$ cat config.mk
export PLATFORM = ihp-sg13g2
export DESIGN_NAME = disp_scan_driver
export DESIGN_NICKNAME = d
export VERILOG_FILES = /design/src/rtl/disp_pkg.sv /design/src/rtl/scan_divider.sv /design/src/rtl/disp_scan_driver.sv
export SDC_FILE = /design/constraint.sdc
export NUM_CORES = 1
export LEC_CHECK = 0
export BUFFER_PORTS_ARGS = -buffer_cell sg13g2_buf_2
export CORE_UTILIZATION = 25
export DETAILED_ROUTE_END_ITERATION = 12
export GPL_TIMING_DRIVEN = 0
export PLACE_DENSITY = 0.5
export SLEW_MARGIN = 20
export SYNTH_ARGS = -nofsm -noshare
export SYNTH_HDL_FRONTEND = slang
export SYNTH_SLANG_ARGS = --single-unit
$ cat constraint.sdc
create_clock -name clk -period 1.41 [get_ports clk]
set_clock_uncertainty 0.15 [all_clocks]
set_input_delay 0.2115 -clock clk [delete_from_list [all_inputs] [get_ports clk]]
set_output_delay 0.2115 -clock clk [all_outputs]
set_load 0.03 [all_outputs]
$ cat src/rtl/disp_pkg.sv
// Shared definitions for the 4-digit multiplexed 7-segment scan driver:
// digit count, anode-off pattern, the display record layout and the
// per-digit helpers used when forming the decoder outputs.
package disp_pkg;

  localparam int NDIG = 4;

  // All anodes released (active-low selects, so all ones means dark).
  localparam logic [NDIG-1:0] AN_OFF = 4'b1111;

  // One complete display setting as captured on a load strobe.
  typedef struct packed {
    logic [15:0] data;
    logic [3:0]  points;
    logic [3:0]  blank_en;
    logic        lz_blank;
  } disp_rec_t;

  // Hex nibble shown on digit i (digit 0 is the rightmost).
  function automatic logic [3:0] nibble_at(input logic [15:0] d, input logic [1:0] i);
    nibble_at = d[4*i +: 4];
  endfunction

  // Leading-zero suppression: digit i goes dark when suppression is
  // enabled, it is not the units digit, and it and every digit to its
  // left are zero. The units digit always stays lit so zero reads "0".
  function automatic logic lz_sup(input disp_rec_t r, input logic [1:0] i);
    logic all_zero;
    all_zero = 1'b1;
    for (int k = 0; k < NDIG; k++) begin
      if (k >= int'(i) && r.data[4*k +: 4] != 4'h0) begin
        all_zero = 1'b0;
      end
    end
    lz_sup = r.lz_blank && (i != 2'd0) && all_zero;
  endfunction

endpackage

$ cat src/rtl/scan_divider.sv
// Digit scan timebase: holds each digit for SCAN_DIV clocks, then steps
// the digit index 0..3 and wraps. tick marks the last clock of a digit.
module scan_divider #(
  parameter int SCAN_DIV = 4
) (
  input  logic       clk,
  input  logic       rst,
  output logic       tick,
  output logic [1:0] idx
);

  // A divide-by-one still needs a one-bit counter to stay well formed.
  localparam int CW = (SCAN_DIV > 1) ? $clog2(SCAN_DIV) : 1;
  localparam logic [CW-1:0] LAST = CW'(SCAN_DIV - 1);

  logic [CW-1:0] div_cnt;

  assign tick = (div_cnt == LAST);

  // Count clocks within a digit; on the final clock restart and advance the digit.
  always_ff @(posedge clk) begin
    if (rst) begin
      div_cnt <= '0;
      idx     <= 2'd0;
    end else if (tick) begin
      div_cnt <= '0;
      idx     <= idx + 2'd1;
    end else begin
      div_cnt <= div_cnt + 1'b1;
    end
  end

endmodule

$ cat src/rtl/disp_scan_driver.sv
// Time-multiplexed driver for a 4-digit common-anode display fed through
// an MC14495 decoder. New values land in a shadow set and are promoted to
// the active set only at the end of a full scan, so a frame never mixes
// old and new digits.
module disp_scan_driver
  import disp_pkg::*;
#(
  parameter int SCAN_DIV = 4
) (
  input  logic        clk,
  input  logic        rst,
  input  logic        load,
  input  logic [15:0] data,
  input  logic [3:0]  points,
  input  logic [3:0]  blank_en,
  input  logic        lz_blank,
  output logic [3:0]  hex,
  output logic        point,
  output logic        le,
  output logic [3:0]  an,
  output logic        pending,
  output logic        frame_done
);

  logic       tick;
  logic [1:0] idx;
  logic       wrap;
  disp_rec_t  active;
  disp_rec_t  shadow;
  disp_rec_t  incoming;

  scan_divider #(
    .SCAN_DIV(SCAN_DIV)
  ) u_div (
    .clk  (clk),
    .rst  (rst),
    .tick (tick),
    .idx  (idx)
  );

  assign incoming = {data, points, blank_en, lz_blank};

  // The last clock of digit 3 closes the frame.
  assign wrap = tick && (idx == 2'd3);

  // Double buffer: a load at the frame boundary goes live immediately, other loads wait in shadow.
  always_ff @(posedge clk) begin
    if (rst) begin
      active  <= '0;
      shadow  <= '0;
      pending <= 1'b0;
    end else if (load && wrap) begin
      active  <= incoming;
      shadow  <= incoming;
      pending <= 1'b0;
    end else if (load) begin
      shadow  <= incoming;
      pending <= 1'b1;
    end else if (wrap && pending) begin
      active  <= shadow;
      pending <= 1'b0;
    end
  end

  // Register the decoder and anode drive for the current digit, plus the end-of-frame pulse.
  always_ff @(posedge clk) begin
    if (rst) begin
      hex        <= 4'h0;
      point      <= 1'b0;
      le         <= 1'b1;
      an         <= AN_OFF;
      frame_done <= 1'b0;
    end else begin
      an         <= ~(4'b0001 << idx);
      hex        <= nibble_at(active.data, idx);
      point      <= active.points[idx];
      le         <= active.blank_en[idx] | lz_sup(active, idx);
      frame_done <= wrap;
    end
  end

endmodule

==> impl_metrics.ini <==
[status]
outcome = finished with violations
violations = max-fanout violations

[finish]
multiInputGateArea_um2 = 1990
antennaDiodeCount = 0
finalInstanceArea_um2 = 7260
fillers = 1354
syn2layout_area_growth_pct = 33.7
regArea_um2 = 3240
nets = 426
final_cells = 410
drive_gt1_share_pct = 23.4

[hold_path]
hp-class = in -> reg
hold_depth = 2
hold-path-endpoint = active[0]
hold_start = rst

[setup_path]
crit_required_ps = 1420
path_cells = nand4_1 > buf_2 > or2_1 > buf_4 > buf_4 > buf_2 > nor2_1 > nor3_2
reg2reg_slack_ps = 100
cp_slowest_cell = dfrbpq_2
r2r.worst_path.cells = 8
cp_max_fo = 8
critPathKind = reg -> reg
rr_startpoint = u_div.idx[0]
r2r-end = active[15]
crit_path_start_kind = flop
cp-end-kind = flop
critPathMaxStageDelay_ps = 210
critPathArrivalTime_ps = 1320

[sta]
period_share_pct = 92.8
slew_headroom_pct = 87.0
rsz0062_at_grt = no
maxSlewViolCount = 0
drv_fanout = 1
fmax_ghz = 0.764
hold_violations = 0
setup_viol = 0
fin_ws_ps = 102
fin_setup_tns_ps = 0
min_period_ps = 1310
tightest_slew_ps = 326

[clock_tree]
htree_levels = 4
cts.sinks = 66
clock_latency_ps = 290
cts_max_path_buffers = 2
clkTransAtPathRegs_ps = 30
hold_buffers = 0
cts_root_buf = buf_8
cts_buffers = 17
cts_tree = done

[power]
power_density_nw_per_um2 = 720
leakagePower_nw = 907
peakVddDrop_mv = 52.9

[yosys]
synth_ff_type = dfrbpq_1
synthDistinctLibCells = 24
netlist_area_um2 = 5430
syn_inst = 255
yosysWarningCount = 1
synth_seq_cells = 66
ys_seq_area_share_pct = 59.6
syn_avg_cell_area_um2 = 21.3

[die]
die_area_um2 = 33200
initial_core_util_pct = 25.7
ios = 40
num_rows = 38
die_h_um = 182
tapCellCount = 0
die_w_um = 182
core_area_um2 = 21100

[global_routing]
grt_pass1_wl_mm = 15.3
overflow = 0
grt_pass1_vias = 2258
antenna_found_initial = 0
grt_start_max_net_pins = 17
grt_usage_pct = 4.27

[flow_run]
max_cap_viol_count = 0

[routing]
dr_total_vias = 2054
viasPerCell = 5.01
drtPass1Iterations = 4
wl_per_cell_um = 23.9
drc = 0
drt_wl_total_mm = 9.81
final_antenna_net_count = 0
drt_iter0_markers = 67

[placed_design]
place_ws_ps = -165
place_congestion = 0.465
place_area_um2 = 6330
portBuffers = 37
dp.final_hpwl_mm = 7.53
place_inst = 371
## final cells by class
type / count / area share [%]
clock inverter: 14 / 1.05
timing repair buffer: 59 / 7.18
buffer: 17 / 2.55
inverter: 3 / 0.225
clock buffer: 17 / 10.3
tie: 66 / 6.60
sequential: 66 / 44.6
multi-input combinational: 168 / 27.4
## layer usage
metal	vias to the layer above	share of wire (%)	wire length (um)	GRT usage (%)
Metal3	16	48	4670	7.05
Metal4	0	0.77	76	0
Metal5	-	0	0	0
Metal1	1144	-	-	-
Metal2	894	52	5060	10.4
## worst max-delay path by stage
stage	startpoint	end	slack (ps)	cells after the start
after floorplan	u_div.idx[0]	active[10]	280	6
after global placement	u_div.idx[0]	active[12]	60	6
after detailed placement	u_div.idx[0]	active[21]	-160	6
after CTS	u_div.div_cnt[0]	active[9]	20	8
after global routing	u_div.idx[0]	active[6]	5	8
final	u_div.idx[0]	active[15]	100	8
## timing repair
action | 4_1_cts | 5_1_grt
pin swaps | 2 | 1
setup endpoints to repair | 18 | 19
resized for setup | 1 | 8
setup buffers | 4 | 4
## cell families (layout without fill, tap and decap cells)
group,count (synthesis),after routing,synth area share [%]
AND/OR/NAND/NOR,131,131,22.8
flip-flops,66,66,59.6
multiplexers,32,32,12.5
buffers and inverters,20,110,3.71
XOR/XNOR,3,3,0.803
AO/OA/AOI/OAI,2,2,0.401
other,1,66,0.134
## worst max-delay path: cells and delay by family (launching register included)
kind / cells / cell delay, ps
buffers and inverters: 4 / 410
and+or+nand+nor: 4 / 390
DFF: 1 / 210
## per-stage QoR
stage                     hold WS, ps  util (%)  total power [mW]
after global routing             4.67      34.4              5.41
after global placement            151      29.5              2.81
after detailed placement          155      30.0              2.82
after CTS                        24.2      34.2              5.28
after floorplan                   135         -              2.75
final                            40.6      34.4              5.23
## state kept, by name, summed over array words and instances (netlist names)
| signal | flops |
|---|---|
| active | 25 |
| an | 4 |
| frame_done | 1 |
| hex | 4 |
| le | 1 |
| pending | 1 |
| point | 1 |
| shadow | 25 |
| u_div.div_cnt | 2 |
| u_div.idx | 2 |
## cell usage in the layout, fill, tap and decap left out
cell type,netlist,final
buf_4,3,3
buf_2,4,46
dfrbpq_1,66,63
buf_8,2,4
and2_1,31,31
mux4_1,5,5
mux2_1,27,27
xor2_1,1,1
buf_16,0,16
nand4_1,2,2
nor3_1,6,6
nor3_2,20,20
nor4_1,3,3
a21oi_1,1,1
tiehi,1,66
nand2b_1,1,1
or2_1,1,1
dfrbpq_2,0,3
xnor2_1,2,2
nand2_1,4,4
inv_1,3,17
a21o_1,1,1
nor2_2,2,4
nand3_1,5,5
buf_1,8,24
nor2_1,56,54
## cells in the mapped netlist (2+ instances only)
cell type / count / share of area, %
and2_1: 31 / 5.2
buf_1: 8 / 1.1
buf_2: 4 / 0.67
buf_4: 3 / 0.80
buf_8: 2 / 0.87
dfrbpq_1: 66 / 60
inv_1: 3 / 0.30
mux2_1: 27 / 9.0
mux4_1: 5 / 3.5
nand2_1: 4 / 0.54
nand3_1: 5 / 0.84
nand4_1: 2 / 0.40
nor2_1: 56 / 7.5
nor2_2: 2 / 0.40
nor3_1: 6 / 1.0
nor3_2: 20 / 6.0
nor4_1: 3 / 0.60
xnor2_1: 2 / 0.54
## where the power goes
group | switching (mW) | internal (mW) | total, mW
combinational | 0.103 | 0.102 | 0.206
clock | 0.699 | 1.72 | 2.42
sequential | 0.0128 | 2.58 | 2.60
Note: power is estimated with default switching activity, not from simulation.
